The PDK used here is IHP SG13G2 with a modified .lib file: the timing, capacitance and power values were changed, while the .lef, .gds and wire RC files are unchanged. All results below are for the modified .lib, and differ from what the original PDK gives.

### src/rtl/ysyx_22040237_mem_arbiter_pkg.sv
// Shared types for the IFU/LSU memory arbiter: FSM state encodings, owner codes
// and the timeout counter width helper.
package ysyx_22040237_mem_arbiter_pkg;

    typedef enum logic [1:0] {
        ARB_IDLE = 2'd0,
        ARB_REQ  = 2'd1,
        ARB_RESP = 2'd2,
        ARB_RET  = 2'd3
    } arb_state_t;

    localparam logic OWNER_IFU = 1'b0;
    localparam logic OWNER_LSU = 1'b1;

    // A timeout of 0 still needs a 1-bit counter so the port widths stay legal.
    function automatic int cnt_width(input int timeout);
        return (timeout < 1) ? 1 : $clog2(timeout + 1);
    endfunction

endpackage

### src/rtl/ysyx_22040237_arb_timeout_cnt.sv
// Saturating RESP-phase cycle counter; expires on the last allowed waiting cycle.
module ysyx_22040237_arb_timeout_cnt
    import ysyx_22040237_mem_arbiter_pkg::*;
#(
    parameter int TIMEOUT = 255
) (
    input  logic clk,
    input  logic rst_n,
    input  logic i_clear,
    input  logic i_enable,
    output logic o_expire
);

    localparam int CNT_W = cnt_width(TIMEOUT);
    localparam logic [CNT_W-1:0] LAST = (TIMEOUT == 0) ? '0 : CNT_W'(TIMEOUT - 1);

    logic [CNT_W-1:0] r_cnt;

    always_ff @(posedge clk or negedge rst_n) begin
        if (!rst_n) begin
            r_cnt <= '0;
        end else if (i_clear) begin
            r_cnt <= '0;
        end else if (i_enable && !(&r_cnt)) begin
            r_cnt <= r_cnt + CNT_W'(1);
        end
    end

    assign o_expire = (TIMEOUT != 0) && i_enable && (r_cnt == LAST);

endmodule

### src/rtl/ysyx_22040237_mem_arbiter.sv
// Single-port memory arbiter: LSU has fixed priority over IFU, one transaction in
// flight, registered request/response payloads, response timeout with late-response drain.
//
//   state | meaning
//   IDLE  | arbitrate (only when no drain is pending)
//   REQ   | present latched request to memory until accepted
//   RESP  | wait for memory response, counting cycles toward timeout
//   RET   | hold response to the owner until it is accepted
module ysyx_22040237_mem_arbiter
    import ysyx_22040237_mem_arbiter_pkg::*;
#(
    parameter int ADDR_W  = 64,
    parameter int DATA_W  = 64,
    parameter int TIMEOUT = 255
) (
    input  logic                clk,
    input  logic                rst_n,

    input  logic                ifu_req_valid,
    output logic                ifu_req_ready,
    input  logic [ADDR_W-1:0]   ifu_req_addr,
    output logic                ifu_resp_valid,
    input  logic                ifu_resp_ready,
    output logic [DATA_W-1:0]   ifu_resp_rdata,
    output logic                ifu_resp_err,

    input  logic                lsu_req_valid,
    output logic                lsu_req_ready,
    input  logic [ADDR_W-1:0]   lsu_req_addr,
    input  logic                lsu_req_wen,
    input  logic [DATA_W-1:0]   lsu_req_wdata,
    input  logic [DATA_W/8-1:0] lsu_req_wstrb,
    output logic                lsu_resp_valid,
    input  logic                lsu_resp_ready,
    output logic [DATA_W-1:0]   lsu_resp_rdata,
    output logic                lsu_resp_err,

    output logic                mem_req_valid,
    input  logic                mem_req_ready,
    output logic [ADDR_W-1:0]   mem_req_addr,
    output logic                mem_req_wen,
    output logic [DATA_W-1:0]   mem_req_wdata,
    output logic [DATA_W/8-1:0] mem_req_wstrb,
    input  logic                mem_resp_valid,
    output logic                mem_resp_ready,
    input  logic [DATA_W-1:0]   mem_resp_rdata,
    input  logic                mem_resp_err,

    output logic                busy_o
);

    arb_state_t          r_state;
    logic                r_owner;
    logic                r_drain;
    logic [ADDR_W-1:0]   r_addr;
    logic                r_wen;
    logic [DATA_W-1:0]   r_wdata;
    logic [DATA_W/8-1:0] r_wstrb;
    logic [DATA_W-1:0]   r_rdata;
    logic                r_err;
    logic                r_mem_req_valid;
    logic                r_mem_resp_ready;
    logic                r_ifu_resp_valid;
    logic                r_lsu_resp_valid;

    logic w_arb_en;
    logic w_lsu_grant;
    logic w_ifu_grant;
    logic w_owner_ready;
    logic w_cnt_clear;
    logic w_cnt_en;
    logic w_expire;

    // Readies are gated by rst_n so every output reads 0 while reset is held.
    assign w_arb_en      = rst_n && (r_state == ARB_IDLE) && !r_drain;
    assign w_lsu_grant   = w_arb_en && lsu_req_valid;
    assign w_ifu_grant   = w_arb_en && !lsu_req_valid && ifu_req_valid;
    assign w_owner_ready = (r_owner == OWNER_LSU) ? lsu_resp_ready : ifu_resp_ready;
    assign w_cnt_clear   = (r_state == ARB_REQ) && mem_req_ready;
    assign w_cnt_en      = (r_state == ARB_RESP);

    ysyx_22040237_arb_timeout_cnt #(
        .TIMEOUT (TIMEOUT)
    ) u_timeout_cnt (
        .clk      (clk),
        .rst_n    (rst_n),
        .i_clear  (w_cnt_clear),
        .i_enable (w_cnt_en),
        .o_expire (w_expire)
    );

    always_ff @(posedge clk or negedge rst_n) begin
        if (!rst_n) begin
            r_state          <= ARB_IDLE;
            r_owner          <= OWNER_IFU;
            r_drain          <= 1'b0;
            r_addr           <= '0;
            r_wen            <= 1'b0;
            r_wdata          <= '0;
            r_wstrb          <= '0;
            r_rdata          <= '0;
            r_err            <= 1'b0;
            r_mem_req_valid  <= 1'b0;
            r_mem_resp_ready <= 1'b0;
            r_ifu_resp_valid <= 1'b0;
            r_lsu_resp_valid <= 1'b0;
        end else begin
            // A drain is only pending outside RESP, so this never races the RESP branch.
            if (r_drain && mem_resp_valid) begin
                r_drain          <= 1'b0;
                r_mem_resp_ready <= 1'b0;
            end
            case (r_state)
                ARB_IDLE: begin
                    if (w_lsu_grant) begin
                        r_owner         <= OWNER_LSU;
                        r_addr          <= lsu_req_addr;
                        r_wen           <= lsu_req_wen;
                        r_wdata         <= lsu_req_wdata;
                        r_wstrb         <= lsu_req_wstrb;
                        r_mem_req_valid <= 1'b1;
                        r_state         <= ARB_REQ;
                    end else if (w_ifu_grant) begin
                        r_owner         <= OWNER_IFU;
                        r_addr          <= ifu_req_addr;
                        r_wen           <= 1'b0;
                        r_wdata         <= '0;
                        r_wstrb         <= '0;
                        r_mem_req_valid <= 1'b1;
                        r_state         <= ARB_REQ;
                    end
                end
                ARB_REQ: begin
                    if (mem_req_ready) begin
                        r_mem_req_valid  <= 1'b0;
                        r_mem_resp_ready <= 1'b1;
                        r_state          <= ARB_RESP;
                    end
                end
                ARB_RESP: begin
                    if (mem_resp_valid) begin
                        r_rdata          <= mem_resp_rdata;
                        r_err            <= mem_resp_err;
                        r_mem_resp_ready <= 1'b0;
                        r_ifu_resp_valid <= (r_owner == OWNER_IFU);
                        r_lsu_resp_valid <= (r_owner == OWNER_LSU);
                        r_state          <= ARB_RET;
                    end else if (w_expire) begin
                        // Keep mem_resp_ready high so the late response is swallowed.
                        r_rdata          <= '0;
                        r_err            <= 1'b1;
                        r_drain          <= 1'b1;
                        r_ifu_resp_valid <= (r_owner == OWNER_IFU);
                        r_lsu_resp_valid <= (r_owner == OWNER_LSU);
                        r_state          <= ARB_RET;
                    end
                end
                ARB_RET: begin
                    if (w_owner_ready) begin
                        r_ifu_resp_valid <= 1'b0;
                        r_lsu_resp_valid <= 1'b0;
                        r_state          <= ARB_IDLE;
                    end
                end
                default: r_state <= ARB_IDLE;
            endcase
        end
    end

    assign ifu_req_ready  = w_ifu_grant;
    assign lsu_req_ready  = w_lsu_grant;

    assign mem_req_valid  = r_mem_req_valid;
    assign mem_req_addr   = r_addr;
    assign mem_req_wen    = r_wen;
    assign mem_req_wdata  = r_wdata;
    assign mem_req_wstrb  = r_wstrb;
    assign mem_resp_ready = r_mem_resp_ready;

    assign ifu_resp_valid = r_ifu_resp_valid;
    assign ifu_resp_rdata = r_rdata;
    assign ifu_resp_err   = r_err;
    assign lsu_resp_valid = r_lsu_resp_valid;
    assign lsu_resp_rdata = r_rdata;
    assign lsu_resp_err   = r_err;

    assign busy_o = (r_state != ARB_IDLE) || r_drain;

endmodule
### config.mk
export PLATFORM = ihp-sg13g2
export DESIGN_NAME = ysyx_22040237_mem_arbiter
export DESIGN_NICKNAME = d
export VERILOG_FILES = /design/src/rtl/ysyx_22040237_mem_arbiter_pkg.sv /design/src/rtl/ysyx_22040237_arb_timeout_cnt.sv /design/src/rtl/ysyx_22040237_mem_arbiter.sv
export SDC_FILE = /design/constraint.sdc
export NUM_CORES = 1
export LEC_CHECK = 0
export CELL_PAD_IN_SITES_DETAIL_PLACEMENT = 1
export CELL_PAD_IN_SITES_GLOBAL_PLACEMENT = 1
export CORE_AREA = 18 18 226 229
export DETAILED_ROUTE_END_ITERATION = 12
export DIE_AREA = 0 0 244 247
export DONT_BUFFER_PORTS = 1
export LIB_FILES = /design/modified/sg13g2_stdcell_typ_1p20V_25C.lib
export PLACE_DENSITY = 0.87
export SYNTH_ARGS = -nofsm -noshare
export SYNTH_HDL_FRONTEND = slang
export SYNTH_SLANG_ARGS = --single-unit
### constraint.sdc
create_clock -name clk -period 1.66 [get_ports clk]
set_clock_uncertainty 0.05 [all_clocks]
set_input_delay 0.249 -clock clk [delete_from_list [all_inputs] [get_ports clk]]
set_output_delay 0.249 -clock clk [all_outputs]
set_load 0.05 [all_outputs]
### ihp-sg13g2_excerpts/config.mk
# Some lines of ihp-sg13g2/config.mk
# The design's config.mk overrides what is set with ?=.
export DONT_USE_CELLS += \
sg13g2_lgcp_1 \
sg13g2_sighold \
sg13g2_slgcp_1 \
sg13g2_dfrbp_2
export CORE_MARGIN ?= 17.5
export PLACE_DENSITY ?= 0.65
export MIN_ROUTING_LAYER    ?= Metal2
export MAX_ROUTING_LAYER    ?= Metal5
### ihp-sg13g2_excerpts/tech.lef
# Some lines of ihp-sg13g2/lef/sg13g2_tech.lef
LAYER Metal1
  TYPE ROUTING ;
  DIRECTION HORIZONTAL ;
  PITCH 0.42 ;
  WIDTH 0.16 ;
END Metal1
LAYER Metal2
  TYPE ROUTING ;
  DIRECTION VERTICAL ;
  PITCH 0.48 ;
  WIDTH 0.20 ;
END Metal2
LAYER Metal3
  TYPE ROUTING ;
  DIRECTION HORIZONTAL ;
  PITCH 0.42 ;
  WIDTH 0.20 ;
END Metal3
LAYER Metal4
  TYPE ROUTING ;
  DIRECTION VERTICAL ;
  PITCH 0.48 ;
  WIDTH 0.20 ;
END Metal4
LAYER Metal5
  TYPE ROUTING ;
  DIRECTION HORIZONTAL ;
  PITCH 0.42 ;
  WIDTH 0.20 ;
END Metal5
# Some lines of ihp-sg13g2/lef/sg13g2_stdcell.lef
SITE CoreSite
  CLASS CORE ;
  SIZE 0.48 BY 3.78 ;
END CoreSite
### ihp-sg13g2_excerpts/setRC.tcl
# Some lines of ihp-sg13g2/setRC.tcl
# kohm/um and pF/um, for estimates until the routed wires are extracted.
set_layer_rc -layer Metal2 -resistance 2.53519E-03 -capacitance 1.69121E-04
set_layer_rc -layer Metal3 -resistance 1.54329E-03 -capacitance 1.82832E-04
set_layer_rc -layer Metal4 -resistance 6.31424E-04 -capacitance 1.66454E-04
set_layer_rc -layer Metal5 -resistance 6.84051E-04 -capacitance 8.57431E-05
set_wire_rc -signal -resistance 2.07259E-03 -capacitance 1.73072E-04
set_wire_rc -clock -resistance 2.48603E-03 -capacitance 1.44812E-04
### ihp-sg13g2_excerpts/modified/cells.lib
/* Modified .lib (not the original IHP SG13G2 values) */
/* An excerpt, not the whole library; the values are the modified ones that the flow read. It holds,
   for a selection of cell families, the type with the most instances after synthesis of run 1. Some
   cells of the worst setup path after synthesis of run 1 are included. Delay tables are given for
   some arcs of that path, cut to the rows and columns near its slews and loads. The other tables
   are samples, cut to their first index points. Everything else is left out. */
/* /design/modified/sg13g2_stdcell_typ_1p20V_25C.lib (modified) */
library (sg13g2_stdcell_typ_1p20V_25C) {
  delay_model : table_lookup;
  capacitive_load_unit (1,pf);
  leakage_power_unit : "1pW";
  time_unit : "1ns";
  voltage_unit : "1V";
  input_threshold_pct_fall : 50;
  input_threshold_pct_rise : 50;
  nom_voltage : 1.2;
  output_threshold_pct_fall : 50;
  output_threshold_pct_rise : 50;
  slew_lower_threshold_pct_fall : 20;
  slew_lower_threshold_pct_rise : 20;
  slew_upper_threshold_pct_fall : 80;
  slew_upper_threshold_pct_rise : 80;
  power_lut_template (POWER_7x7ds1) {
    variable_1 : input_transition_time;
    variable_2 : total_output_net_capacitance;
  }
  lu_table_template (TIMING_DELAY_7x7ds1) {
    variable_1 : input_net_transition;
    variable_2 : total_output_net_capacitance;
  }
  power_lut_template (passive_POWER_7x1ds1) {
    variable_1 : input_transition_time;
  }
  cell (sg13g2_a22oi_1) {
    area : 10.8486;
    cell_leakage_power : 133.31;
    pin (Y) {
      direction : "output";
      function : "!((A1*A2)+(B1*B2))";
      timing () {
        related_pin : "A1";
        timing_sense : negative_unate;
        timing_type : combinational;
        cell_rise (TIMING_DELAY_7x7ds1) {
          index_1 ("0.0186, 0.0966, 0.174");
          index_2 ("0.001, 0.0234");
          values ( \
            "0.0740832, 0.254204", \
            "0.112378, 0.299833", \
            "0.135151, 0.337813" \
          );
        }
      }
      internal_power () {
        related_pin : "B2";
        rise_power (POWER_7x7ds1) {
          index_1 ("0.0186, 0.0966");
          index_2 ("0.001, 0.0234, 0.039");
          values ( \
            "0.00335219, 0.00366873, 0.00365345", \
            "0.00300915, 0.00337582, 0.00345408" \
          );
        }
      }
    }
    pin (A1) {
      direction : "input";
      capacitance : 0.00285532;
    }
    pin (A2) {
      direction : "input";
      capacitance : 0.00284803;
    }
    pin (B1) {
      direction : "input";
      capacitance : 0.00279484;
    }
    pin (B2) {
      direction : "input";
      capacitance : 0.00277416;
    }
  }
  cell (sg13g2_and2_1) {
    area : 9.072;
    cell_leakage_power : 156.875;
    pin (X) {
      direction : "output";
      function : "(A*B)";
      timing () {
        related_pin : "B";
        timing_sense : positive_unate;
        timing_type : combinational;
        cell_rise (TIMING_DELAY_7x7ds1) {
          index_1 ("0.174, 0.3294");
          index_2 ("0.039, 0.0648");
          values ( \
            "0.365585, 0.47612", \
            "0.416174, 0.526645" \
          );
        }
      }
    }
    pin (A) {
      direction : "input";
      capacitance : 0.00300022;
    }
    pin (B) {
      direction : "input";
      capacitance : 0.00299262;
    }
  }
  cell (sg13g2_buf_1) {
    area : 7.2576;
    cell_leakage_power : 105.904;
    pin (X) {
      direction : "output";
      function : "A";
      timing () {
        related_pin : "A";
        timing_sense : positive_unate;
        timing_type : combinational;
        cell_rise (TIMING_DELAY_7x7ds1) {
          index_1 ("0.0186, 0.0966, 0.174");
          index_2 ("0.0234, 0.039, 0.0648");
          values ( \
            "0.142991, 0.197025, 0.286216", \
            "0.185043, 0.239165, 0.328216", \
            "0.211766, 0.265785, 0.354986" \
          );
        }
      }
    }
    pin (A) {
      direction : "input";
      capacitance : 0.00242183;
    }
  }
  cell (sg13g2_dfrbpq_1) {
    area : 48.9888;
    cell_leakage_power : 607.514;
    pin (Q) {
      direction : "output";
      function : "IQ";
      timing () {
        related_pin : "CLK";
        timing_sense : non_unate;
        timing_type : rising_edge;
        cell_fall (TIMING_DELAY_7x7ds1) {
          index_1 ("0.0186, 0.0966");
          index_2 ("0.001, 0.0234");
          values ( \
            "0.262284, 0.355501", \
            "0.32622, 0.41965" \
          );
        }
      }
    }
    pin (CLK) {
      direction : "input";
      capacitance : 0.00221574;
      internal_power () {
        rise_power (passive_POWER_7x1ds1) {
          index_1 ("0.0186, 0.0966, 0.174");
          values ( \
            "0.00927931, 0.00895482, 0.008977" \
          );
        }
      }
    }
    pin (D) {
      direction : "input";
      capacitance : 0.0011357;
    }
    pin (RESET_B) {
      direction : "input";
      capacitance : 0.00406933;
    }
    ff (IQ,IQN) {
      clear : "RESET_B'";
      clocked_on : "CLK";
      next_state : "D";
    }
  }
  cell (sg13g2_inv_1) {
    area : 5.4432;
    cell_leakage_power : 58.593;
    pin (Y) {
      direction : "output";
      function : "!(A)";
    }
    pin (A) {
      direction : "input";
      capacitance : 0.00295347;
    }
  }
  cell (sg13g2_inv_2) {
    area : 7.2576;
    pin (Y) {
      direction : "output";
      function : "!(A)";
      timing () {
        related_pin : "A";
        timing_sense : negative_unate;
        timing_type : combinational;
        cell_fall (TIMING_DELAY_7x7ds1) {
          index_1 ("0.174, 0.3294, 0.6408");
          index_2 ("0.0468, 0.078, 0.1296");
          values ( \
            "0.261559, 0.338409, 0.448753", \
            "0.349245, 0.448092, 0.582084", \
            "0.478829, 0.613086, 0.790546" \
          );
        }
      }
    }
    pin (A) {
      direction : "input";
      capacitance : 0.00584513;
    }
  }
  cell (sg13g2_mux2_1) {
    area : 18.144;
    cell_leakage_power : 234.022;
    pin (X) {
      direction : "output";
      function : "(!S*A0)+(S*A1)";
      timing () {
        related_pin : "A0";
        timing_sense : positive_unate;
        timing_type : combinational;
        cell_rise (TIMING_DELAY_7x7ds1) {
          index_1 ("0.0186, 0.0966");
          index_2 ("0.001, 0.0234, 0.039");
          values ( \
            "0.0816506, 0.154637, 0.200513", \
            "0.118354, 0.191684, 0.23766" \
          );
        }
      }
    }
    pin (A0) {
      direction : "input";
      capacitance : 0.00305861;
    }
    pin (A1) {
      direction : "input";
      capacitance : 0.00317307;
    }
    pin (S) {
      direction : "input";
      capacitance : 0.00555534;
    }
  }
  cell (sg13g2_nand2_1) {
    area : 7.2576;
    cell_leakage_power : 119.431;
    pin (Y) {
      direction : "output";
      function : "!(A*B)";
      timing () {
        related_pin : "A";
        timing_sense : negative_unate;
        timing_type : combinational;
        cell_rise (TIMING_DELAY_7x7ds1) {
          index_1 ("0.0186, 0.0966, 0.174");
          index_2 ("0.001, 0.0234");
          values ( \
            "0.0308965, 0.11813", \
            "0.0594396, 0.176138", \
            "0.0736838, 0.222099" \
          );
        }
      }
      internal_power () {
        related_pin : "B";
        rise_power (POWER_7x7ds1) {
          index_1 ("0.0186, 0.0966, 0.174");
          index_2 ("0.001, 0.0234, 0.039");
          values ( \
            "0.0013427, 0.00144426, 0.00142727", \
            "0.0012377, 0.00135056, 0.00135414", \
            "0.00131778, 0.00130811, 0.00133365" \
          );
        }
      }
    }
    pin (A) {
      direction : "input";
      capacitance : 0.00303023;
    }
    pin (B) {
      direction : "input";
      capacitance : 0.00312703;
    }
  }
  cell (sg13g2_nor2_1) {
    area : 7.2576;
    cell_leakage_power : 134.336;
    pin (Y) {
      direction : "output";
      function : "!(A+B)";
    }
    pin (A) {
      direction : "input";
      capacitance : 0.00282783;
    }
    pin (B) {
      direction : "input";
      capacitance : 0.00271473;
    }
  }
  cell (sg13g2_nor3_2) {
    area : 16.3296;
    pin (Y) {
      direction : "output";
      function : "!(A+B+C)";
      timing () {
        related_pin : "A";
        timing_sense : negative_unate;
        timing_type : combinational;
        cell_rise (TIMING_DELAY_7x7ds1) {
          index_1 ("0.0966, 0.174");
          index_2 ("0.001, 0.0468");
          values ( \
            "0.148029, 0.470919", \
            "0.171249, 0.504828" \
          );
        }
      }
    }
    pin (A) {
      direction : "input";
      capacitance : 0.00535651;
    }
    pin (B) {
      direction : "input";
      capacitance : 0.00534917;
    }
    pin (C) {
      direction : "input";
      capacitance : 0.00518182;
    }
  }
  cell (sg13g2_o21ai_1) {
    area : 9.072;
    cell_leakage_power : 115.242;
    pin (Y) {
      direction : "output";
      function : "!((A1+A2)*B1)";
      timing () {
        related_pin : "A1";
        timing_sense : negative_unate;
        timing_type : combinational;
        cell_rise (TIMING_DELAY_7x7ds1) {
          index_1 ("0.0186, 0.0966, 0.174");
          index_2 ("0.001, 0.0234, 0.039");
          values ( \
            "0.108952, 0.364512, 0.539504", \
            "0.155418, 0.417332, 0.592785", \
            "0.185631, 0.462537, 0.638632" \
          );
        }
      }
    }
    pin (A1) {
      direction : "input";
      capacitance : 0.00370871;
    }
    pin (A2) {
      direction : "input";
      capacitance : 0.00367466;
    }
    pin (B1) {
      direction : "input";
      capacitance : 0.00353059;
    }
  }
  cell (sg13g2_or3_1) {
    area : 12.7008;
    cell_leakage_power : 104.854;
    pin (X) {
      direction : "output";
      function : "(A+B+C)";
      timing () {
        related_pin : "A";
        timing_sense : positive_unate;
        timing_type : combinational;
        cell_rise (TIMING_DELAY_7x7ds1) {
          index_1 ("0.0186, 0.0966");
          index_2 ("0.001, 0.0234, 0.039");
          values ( \
            "0.107164, 0.219447, 0.292006", \
            "0.175034, 0.287972, 0.360464" \
          );
        }
      }
    }
    pin (A) {
      direction : "input";
      capacitance : 0.00267206;
    }
    pin (B) {
      direction : "input";
      capacitance : 0.00260346;
    }
    pin (C) {
      direction : "input";
      capacitance : 0.00247517;
    }
  }
  cell (sg13g2_xnor2_1) {
    area : 14.5152;
    cell_leakage_power : 235.668;
    pin (Y) {
      direction : "output";
      function : "!(A^B)";
      timing () {
        related_pin : "A";
        timing_sense : non_unate;
        timing_type : combinational;
        cell_rise (TIMING_DELAY_7x7ds1) {
          index_1 ("0.0186, 0.0966, 0.174");
          index_2 ("0.001, 0.0234");
          values ( \
            "0.0892096, 0.305721", \
            "0.134378, 0.358476", \
            "0.162437, 0.404042" \
          );
        }
      }
    }
    pin (A) {
      direction : "input";
      capacitance : 0.004385;
    }
    pin (B) {
      direction : "input";
      capacitance : 0.00396888;
    }
  }
}
(results with the modified .lib)
* Word-level counts from Yosys, hierarchy flattened
Index checks and enable logic that the tools add are counted.
Operators by class: add/subtract/negate cells 1, equal/unequal tests 8, bitwise gates (word level) 1, reduce and logical (&&, ||, !) cells 26, multiplexer cells 42
Operators by type and width (count):
- 64-bit two-way mux | 6
- 8-bit two-way mux | 4
- 1-bit two-way mux | 21
- 2-bit two-way mux | 6
- 2-bit nonzero test | 6
- 1-bit logical AND | 9
- 8-bit by 1-bit adder with 8-bit output, second input constant | 1
- 8-bit equality test, second input constant | 1
- 1-bit one-hot mux with 2 select lines | 4
- 2-bit one-hot mux with 4 select lines | 1
- 8-bit AND reduction | 1
- 3-bit != test, second input constant | 2
- 3-bit AND reduction | 2
- 2-bit equality test, second input constant | 2
- 2-bit != test, second input constant | 2
- 2-bit AND reduction | 2
- 4-bit AND reduction | 1
- 1-bit logical NOT | 3
- 2-bit by 1-bit equality test with 1-bit output, second input constant | 1
- 2-bit logical NOT | 1
- 1-bit logical OR | 1
- 1-bit inverter | 1
Word-level totals: output and inout bits 274, logic and storage cells 92, input port bits 274, register bits 218

* Longest topological paths before layout
Gate-level depths: netlist of run 1.
depth in word-level cells 8, mapped depth 9, mapped depth without buffers 7

* By module
A second synthesis of run 1 with hierarchy kept.
Unflattened totals: cells, all modules 1197, area total of the unflattened synthesis 19626.3 µm²
By module, submodules not included:
- ysyx_22040237_mem_arbiter | instances 1, seq. area each 10287.6 µm², cells an instance 1154, area an instance 18891.5 µm²
- ysyx_22040237_arb_timeout_cnt | instances 1, seq. area each 391.9 µm², cells an instance 43, area an instance 734.8 µm²

* Worst setup path before layout of run 1
Ideal clock, no wire load.
path type register -> output, from reg r_state[0], to out ifu_req_ready, buffers on the path 1, data required time 1.361 ns, arrival 1.716 ns, cell stages (with the launch flop) 6, path slack -0.355 ns, cell sequence dfrbpq_1 nor3_2 inv_2 nor3_2 buf_1 and2_1
On the way: longest elaborated chain between the ends 5
RTL lines:
- from (decl) | line ysyx_22040237_mem_arbiter.sv:52 | arb_state_t r_state;
- from (signal assigned) | line ysyx_22040237_mem_arbiter.sv:94 | r_state <= ARB_IDLE;
- from (signal assigned) | line ysyx_22040237_mem_arbiter.sv:122 | r_state <= ARB_REQ;
- from (signal assigned) | line ysyx_22040237_mem_arbiter.sv:130 | r_state <= ARB_REQ;
- 2-bit logical NOT | line ysyx_22040237_mem_arbiter.sv:75 | assign w_arb_en = rst_n && (r_state == ARB_IDLE) && !r_drain;
- 1-bit logical AND (2 in series) | line ysyx_22040237_mem_arbiter.sv:75
- 1-bit logical AND (2 in series) | line ysyx_22040237_mem_arbiter.sv:77 | assign w_ifu_grant = w_arb_en && !lsu_req_valid && ifu_req_valid;
- to (decl) | line ysyx_22040237_mem_arbiter.sv:20 | output logic ifu_req_ready,
No other way between the ends.

* Worst setup path in the final report of run 1
from reg r_state[1], to out ifu_req_ready
Same word-level chain as after synthesis.

* Use of the excerpt's cells after synthesis of run 1
Cells by type:
- dfrbpq_1 | count 218, total area 10679.6 µm²
- nand2_1 | count 141, total area 1023.3 µm²
- buf_1 | count 96, total area 696.7 µm²
- inv_1 | count 83, total area 451.8 µm²
- o21ai_1 | count 81, total area 734.8 µm²
- and2_1 | count 71, total area 644.1 µm²
- a22oi_1 | count 69, total area 748.6 µm²
- nor2_1 | count 12, total area 87.1 µm²
- nor3_2 | count 3, total area 49.0 µm²
- xnor2_1 | count 2, total area 29.0 µm²
- inv_2 | count 2, total area 14.5 µm²
- mux2_1 | count 1, total area 18.1 µm²
- or3_1 | count 1, total area 12.7 µm²
- types not in the excerpt (15) | count 258, total area 2781.5 µm²
- total | count 1038, total area 17970.8 µm²

* Worst setup path after synthesis of run 1, arc by arc
Ideal clock, no wire load.
Launch: path type register -> output, launch clock arrival 0.0000 ns
Arcs:
- dfrbpq_1 | pins CLK -> Q, edge in and out rise -> fall, slew at the input 0.0000 ns, output load 0.0212 pF, cell delay 0.3310 ns
- nor3_2 | pins A -> Y, edge in and out fall -> rise, slew at the input 0.1230 ns, output load 0.0124 pF, cell delay 0.2375 ns
- inv_2 | pins A -> Y, edge in and out rise -> fall, slew at the input 0.1907 ns, output load 0.0601 pF, cell delay 0.3048 ns
- nor3_2 | pins C -> Y, edge in and out fall -> rise, slew at the input 0.2243 ns, output load 0.0066 pF, cell delay 0.1867 ns
- buf_1 | pins A -> X, edge in and out rise -> rise, slew at the input 0.1670 ns, output load 0.0330 pF, cell delay 0.2425 ns
- and2_1 | pins B -> X, edge in and out rise -> rise, slew at the input 0.1774 ns, output load 0.0500 pF, cell delay 0.4138 ns
End of the path: arrival 1.7163 ns, data required time 1.3610 ns, path slack -0.3553 ns

(results with the modified .lib)
==> results of run 1 <==
[timing repair]
| item | 4_1_cts | 5_1_grt |
|---|---|---|
| gates resized for setup | 157 | 72 |
| setup buffers | 24 | 31 |
| hold endpoints to repair | 39 | 4 |
| setup endpoints to repair | 215 | 217 |
| hold buffers | 53 | 4 |
| pin swaps | 44 | 59 |
[per-stage QoR]
stage	worst slack, ps	area, sq um	hold WS (ps)	TNS [ps]	power [mW]
floorplan	-157	18000	293	-14260	17.1
global placement	-235	20000	302	-30330	19.2
detailed placement	-526	20000	302	-52370	19.7
CTS	-463	23900	0.569	-37490	24.8
global route	-539	25000	-5.47	-72630	26.8
finish	-428	25000	7.98	-46580	25.9
[final cells by class]
type	instances	area [sq um]	share of cell area (%)
multi-input cells	599	5740	22.9
clock inverters	1	10.9	0.0435
repair buffers	465	6740	26.9
inverters	85	474	1.89
clock buffers	33	1390	5.54
flip-flops and latches	218	10700	42.7
[metal layers]
layer,global-route usage (%),wire [um],vias to the layer above
Metal4,0.959,4840,25
Metal2,32.6,33100,5120
Metal3,20.3,28600,604
Metal5,0.0175,223,-
Metal1,-,-,4325
[layout by cell type (no fill, tap or decap)]
cell type      netlist  routed
buf_2               19      23
nand3b_1             2       2
nor3_1               5       3
a21oi_2              0       1
and2_1              71      69
xnor2_1              2       2
nor2_1              12      11
dfrbpq_2             0       3
buf_8                6      49
and2_2               0       2
nand2_1            141     118
dfrbpq_1           218     215
and4_1               1       1
nor4_2               0       2
a21o_1              67      67
nand4_1              2       2
nor2b_2              0       1
or3_1                1       1
inv_1               83      83
nor2_2               1       2
buf_1               96     274
nand2_2              1      24
o21ai_1             81      81
mux2_1               1       1
buf_16               0      80
dlygate4sd3_1        0      57
a21oi_1              4       3
a22oi_1             69      69
nor3_2               3       5
nand3_1            128     128
a221oi_1             1       1
inv_4                0       3
nor2b_1              4       3
buf_4               15      15
[registers in the layout, indices dropped and copies added (netlist names)]
name,count
mem_resp_ready,1
ifu_resp_err,1
lsu_resp_valid,1
mem_req_wstrb,8
mem_req_wen,1
ifu_resp_rdata,64
mem_req_addr,64
u_timeout_cnt.r_cnt,8
mem_req_wdata,64
mem_req_valid,1
ifu_resp_valid,1
r_owner,1
r_drain,1
r_state,2
[final timing paths]
| path | cells after the start | end | slack, ps | startpoint |
|---|---|---|---|---|
| min reg2reg | 2 | mem_req_wdata[45]$_DFFE_PN0P_ | 440 | mem_req_wdata[45]$_DFFE_PN0P_ |
| min | 0 | mem_req_wdata[61]$_DFFE_PN0P_ | 8 | rst_n |
| max | 6 | ifu_req_ready | -430 | r_state[1]$_DFFE_PN0P_ |
| min in group clk | 2 | mem_req_wdata[23]$_DFFE_PN0P_ | 10 | lsu_req_wdata[23] |
| max reg2reg | 9 | mem_req_wdata[19]$_DFFE_PN0P_ | -370 | r_state[1]$_DFFE_PN0P_ |
| max in group asynchronous | 0 | mem_req_addr[37]$_DFFE_PN0P_ | 1240 | rst_n |
[worst register-to-register path: cells and delay by family, from the launching register on]
kind	cells	stage delay [ps]
DFF	1	320
AOI/OAI and AO/OA	1	240
buffers and inverters	5	600
and+or+nand+nor	3	490
[synth_stat cells (all sizes together)]
| library cell | number |
|---|---|
| a21o | 67 |
| nor2b | 4 |
| a221oi | 1 |
| mux2 | 1 |
| a22oi | 69 |
| inv | 85 |
| a21oi | 4 |
| nand3b | 2 |
| nand4 | 2 |
| nor2 | 13 |
| and2 | 71 |
| nand2 | 142 |
| nor3 | 8 |
| nand3 | 128 |
| dfrbpq | 218 |
| nor4 | 2 |
| or3 | 1 |
| buf | 136 |
| xnor2 | 2 |
| and4 | 1 |
| o21ai | 81 |
[cell families (layout without fill, tap and decap cells)]
| group | after synthesis | count (layout) | share of synthesized area (%) |
|---|---|---|---|
| compound gates | 222 | 222 | 13.3 |
| xor+xnor | 2 | 2 | 0.162 |
| buf+inv | 221 | 584 | 9.43 |
| flops | 218 | 218 | 59.4 |
| mux | 1 | 1 | 0.101 |
| simple gates | 374 | 374 | 17.6 |
[report_power, final]
| group | total [mW] | internal (mW) | switching [mW] |
|---|---|---|---|
| registers | 9.98 | 8.79 | 1.20 |
| logic | 11.8 | 3.47 | 8.31 |
| clock network | 4.14 | 2.63 | 1.51 |
==> impl_metrics.env, run 1 <==
export IMPL_yosys_area_top_type_share_pct=59.4
export IMPL_path_max_fanout=3
export IMPL_fill_cells=2588
export IMPL_grt_overflow_total=0
export IMPL_port_buffers=0
export IMPL_cts_tree="done"
export IMPL_fin_crit_ps=2090
export IMPL_p_leak_nw=1240
export IMPL_die_area_sq_mm=0.0603
export IMPL_yosysSeqAreaShare_pct=59.4
export IMPL_initial_utilization_pct=41.7
export IMPL_critPathBufInv=3
export IMPL_instances_no_fill=1401
export IMPL_area_delta_synth_final_pct=39.3
export IMPL_post_drt_via_cell_ratio=7.19
export IMPL_cp_end_kind="output port"
export IMPL_hold_viol=0
export IMPL_postRouteAntennaNets=0
export IMPL_fmax_ghz=0.479
export IMPL_grt_max_degree=222
export IMPL_tap_cell_count=0
export IMPL_period_share_pct=126
export IMPL_drv_slew=0
export IMPL_ios=548
export IMPL_place_hpwl_um=43200
export IMPL_worst_slew_margin_rel_pct=76.5
export IMPL_clkTransAtPathRegs_ps=30
export IMPL_status="finished, violations left"
export IMPL_dp_cells=1261
export IMPL_drv_cap=0
export IMPL_cts_buffers=33
export IMPL_rsz0062_at_grt="true"
export IMPL_first_global_vias=9734
export IMPL_cts_root_buf="buf_8"
export IMPL_drtPass1Iterations=5
export IMPL_drive_gt1_share_pct=15.0
export IMPL_clockBufferDepth=3
export IMPL_diodes=0
export IMPL_drt_initial_drc_count=1008
export IMPL_die_w_um=244
export IMPL_synth_top_cells_by_area="dfrbpq_1, nand3_1, nand2_1"
export IMPL_syn_cell_area_sq_mm=0.0180
export IMPL_syn_num_nets=1312
export IMPL_rows=55
export IMPL_synth_area_leader_cell="dfrbpq_1"
export IMPL_start_kind="flip-flop"
export IMPL_antenna_found_initial=0
export IMPL_synth_cell_types=28
export IMPL_cts_sinks=218
export IMPL_failed_checks="negative setup slack"
export IMPL_wl_um=66800
export IMPL_layout_nets=1676
export IMPL_worst_pin_slew_ps=590
export IMPL_drv_fanout=0
export IMPL_drc=0
export IMPL_vias=10074
export IMPL_syn_inst=1038
export IMPL_setup_slack_ps=-428
export IMPL_crit_family="simple AND/OR/NAND/NOR gates"
export IMPL_utilization_pct=58.1
export IMPL_fp_dieH_um=247
export IMPL_grt_pass1_wl_um=88900
export IMPL_coreArea_sq_mm=0.0431
export IMPL_worst_ir_drop_vdd_mv=24.3
export IMPL_h_tree_depth=2
export IMPL_cp_slowest_cell="dfrbpq_2"
export IMPL_setup_viol=214
export IMPL_yosysWarnings=1
export IMPL_clk_latency_ps=400
export IMPL_path_cells="nor3_2 > inv_4 > nor3_2 > buf_8 > buf_8 > and2_2"
export IMPL_synth_seq_cells=218
export IMPL_gp_routability_congestion=0.650
export IMPL_p_per_area_mw_per_mm2=1030
export IMPL_hold_path_class="primary input to async pin"
export IMPL_arrival_ps=1790
export IMPL_synth_area_per_cell_sq_um=17.3
export IMPL_critPathKind="flip-flop to output port"
export IMPL_crit_required_ps=1360
export IMPL_cpPeakStageDelay_ps=320
export IMPL_grt_use_total_pct=13.2
export IMPL_wl_per_cell_um=47.7
Power figures use the tool's default switching activity.
==> run 2, diff against run 1 <==
CORE_AREA = 18 18 236 239   (was 18 18 226 229)
DIE_AREA = 0 0 254 257   (was 0 0 244 247)
PLACE_DENSITY = 0.86   (was 0.87)
SYNTH_HIERARCHICAL = 1   (was default)
(results with the modified .lib)
==> impl_metrics.env, run 2 <==
export IMPL_status="finished, violations left"
export IMPL_failed_checks="negative setup slack"
export IMPL_cpPeakStageDelay_ps=340
export IMPL_drv_fanout=0
export IMPL_grt_use_total_pct=12.9
export IMPL_final_cell_mix="buf_1, dfrbpq_1, nand4_1"
export IMPL_wl_um=70800
export IMPL_wl_metal4_um=6060
export IMPL_critPathBufInv=4
export IMPL_antenna_found_initial=0
export IMPL_synthFlopType="dfrbpq_1"
export IMPL_wl_per_cell_um=44.8
export IMPL_clockBufferDepth=3
export IMPL_rows=58
export IMPL_final_common_cell="buf_1"
export IMPL_cp_end_kind="flip-flop"
export IMPL_setup_slack_ps=-466
export IMPL_fin_tns_setup_ps=-61960
export IMPL_grt_pass1_wl_um=94900
export IMPL_syn_inst=1197
export IMPL_rsz0062_at_grt="true"
export IMPL_critPathKind="flip-flop to flip-flop"
export IMPL_period_share_pct=128
export IMPL_fill_cells=3084
export IMPL_vias=11618
export IMPL_fin_crit_ps=2130
export IMPL_cts_root_buf="buf_8"
export IMPL_coreArea_sq_mm=0.0477
export IMPL_synth_seq_cells=218
export IMPL_tap_cell_count=0
export IMPL_synth_area_leader_cell="dfrbpq_1"
export IMPL_drt_initial_drc_count=1174
export IMPL_placed_cell_area_sq_mm=0.0216
export IMPL_grt_max_degree=351
export IMPL_crit_family="buffers and inverters"
export IMPL_hold_viol=0
export IMPL_crit_required_ps=1740
export IMPL_grt_overflow_total=0
export IMPL_h_tree_depth=2
export IMPL_setup_viol=215
export IMPL_drv_cap=0
export IMPL_drive_gt1_share_pct=12.6
export IMPL_drv_slew=0
export IMPL_worst_pin_slew_ps=627
export IMPL_die_area_sq_mm=0.0653
export IMPL_syn_cell_area_sq_mm=0.0196
export IMPL_p_leak_nw=1410
export IMPL_clkTransAtPathRegs_ps=30
export IMPL_worst_ir_drop_vdd_mv=24.0
export IMPL_synth_cell_types=28
export IMPL_path_cells="nor3_2 > buf_8 > buf_2 > buf_2 > buf_1 > nand3_1 > o21ai_1"
export IMPL_area_delta_synth_final_pct=32.8
export IMPL_cts_sinks=218
export IMPL_arrival_ps=2200
export IMPL_cts_buffers=33
export IMPL_yosys_area_top_type_share_pct=54.4
export IMPL_drc=0
export IMPL_fp_dieH_um=257
export IMPL_gp_routability_congestion=0.617
export IMPL_route_metal3_wl_um=27600
export IMPL_die_w_um=254
export IMPL_place_hpwl_um=45000
export IMPL_path_max_fanout=7
export IMPL_hold_path_class="primary input to async pin"
export IMPL_crit_top_cell="buf_2"
export IMPL_clk_latency_ps=390
export IMPL_cp_slowest_cell="dfrbpq_2"
export IMPL_yosysMostFrequentCell="dfrbpq_1"
export IMPL_wl_metal2_um=37000
export IMPL_cts_tree="done"
export IMPL_p_per_area_mw_per_mm2=1030
export IMPL_postLayoutCellArea_sq_mm=0.0261
export IMPL_initial_utilization_pct=41.2
export IMPL_synth_top_cells_by_area="dfrbpq_1, nand4_1, o21ai_1"
export IMPL_drtPass1Iterations=4
export IMPL_fmax_ghz=0.470
export IMPL_yosysWarnings=4
export IMPL_layout_nets=1856
export IMPL_syn_num_nets=1471
export IMPL_yosysSeqAreaShare_pct=54.4
export IMPL_diodes=0
export IMPL_first_global_vias=11107
export IMPL_start_kind="flip-flop"
export IMPL_finalPower_mw=26.8
export IMPL_synthTopCellsByCount="dfrbpq_1, nand4_1, inv_1"
export IMPL_worst_slew_margin_rel_pct=75.0
export IMPL_synth_area_per_cell_sq_um=16.4
export IMPL_post_drt_via_cell_ratio=7.35
export IMPL_ios=548
export IMPL_postRouteAntennaNets=0
export IMPL_highest_signal_layer="Metal5"
export IMPL_port_buffers=0
## run 2: power breakdown
group / switching, mW / internal (mW)
Sequential: 1.18 / 8.77
Clock: 1.49 / 2.63
Combinational: 8.85 / 3.83
Total: 11.5 / 15.2
## run 2: routing by layer
metal   global-route usage (%)  vias to the layer above
Metal2                    34.5                     5870
Metal4                    1.46                       10
Metal3                    17.8                      716
Metal1                       -                     5022
Metal5                       0                        -
## run 2: final cells by class
| type | instances | area [sq um] | share of cell area, % |
|---|---|---|---|
| Timing Repair Buffer | 523 | 6650 | 25.5 |
| Clock inverter | 1 | 10.9 | 0.0418 |
| Clock buffer | 33 | 1390 | 5.33 |
| Multi-Input combinational cell | 656 | 6470 | 24.8 |
| Sequential cell | 218 | 10700 | 41.0 |
| Inverter | 150 | 846 | 3.24 |
## run 2: path summary, 6_finish.rpt
kind	start	to	slack (ps)	cells past startpoint
worst max-delay path	r_state[0]$_DFFE_PN0P_	mem_req_wdata[21]$_DFFE_PN0P_	-470	7
worst min-delay path	rst_n	mem_req_addr[54]$_DFFE_PN0P_	5	0
worst max register to register	r_state[0]$_DFFE_PN0P_	mem_req_wdata[21]$_DFFE_PN0P_	-470	7
worst min register to register	mem_resp_ready$_DFF_PN0_	mem_resp_ready$_DFF_PN0_	450	1
max in group asynchronous	rst_n	u_timeout_cnt/r_cnt[1]$_DFFE_PN0P_	1230	0
min in group clk	lsu_req_wdata[25]	mem_req_wdata[25]$_DFFE_PN0P_	40	2
## run 2: through the flow
step	hold slack, ps	utilization [%]	cells	setup WS, ps
global placement	301	45.3	1417	-245
CTS	2.65	52.7	1549	-339
floorplan	293	-	1197	-174
global route	4.43	54.7	1581	-559
finish	4.89	54.7	1581	-466
detailed placement	321	45.4	1423	-438
## run 2: logic make-up after synthesis
| logic type | count (synthesis) | share of synthesized area (%) |
|---|---|---|
| compound gates | 220 | 11.4 |
| buf+inv | 323 | 13.0 |
| flops | 218 | 54.4 |
| mux | 5 | 0.462 |
| simple gates | 431 | 20.8 |
## run 2: timing repair
action,in CTS,in global routing
resized for setup,85,54
setup buffers,29,30
pin swaps,48,50
endpoints found under the hold margin,66,3
endpoints found under the setup margin,214,219
hold buffers,66,3
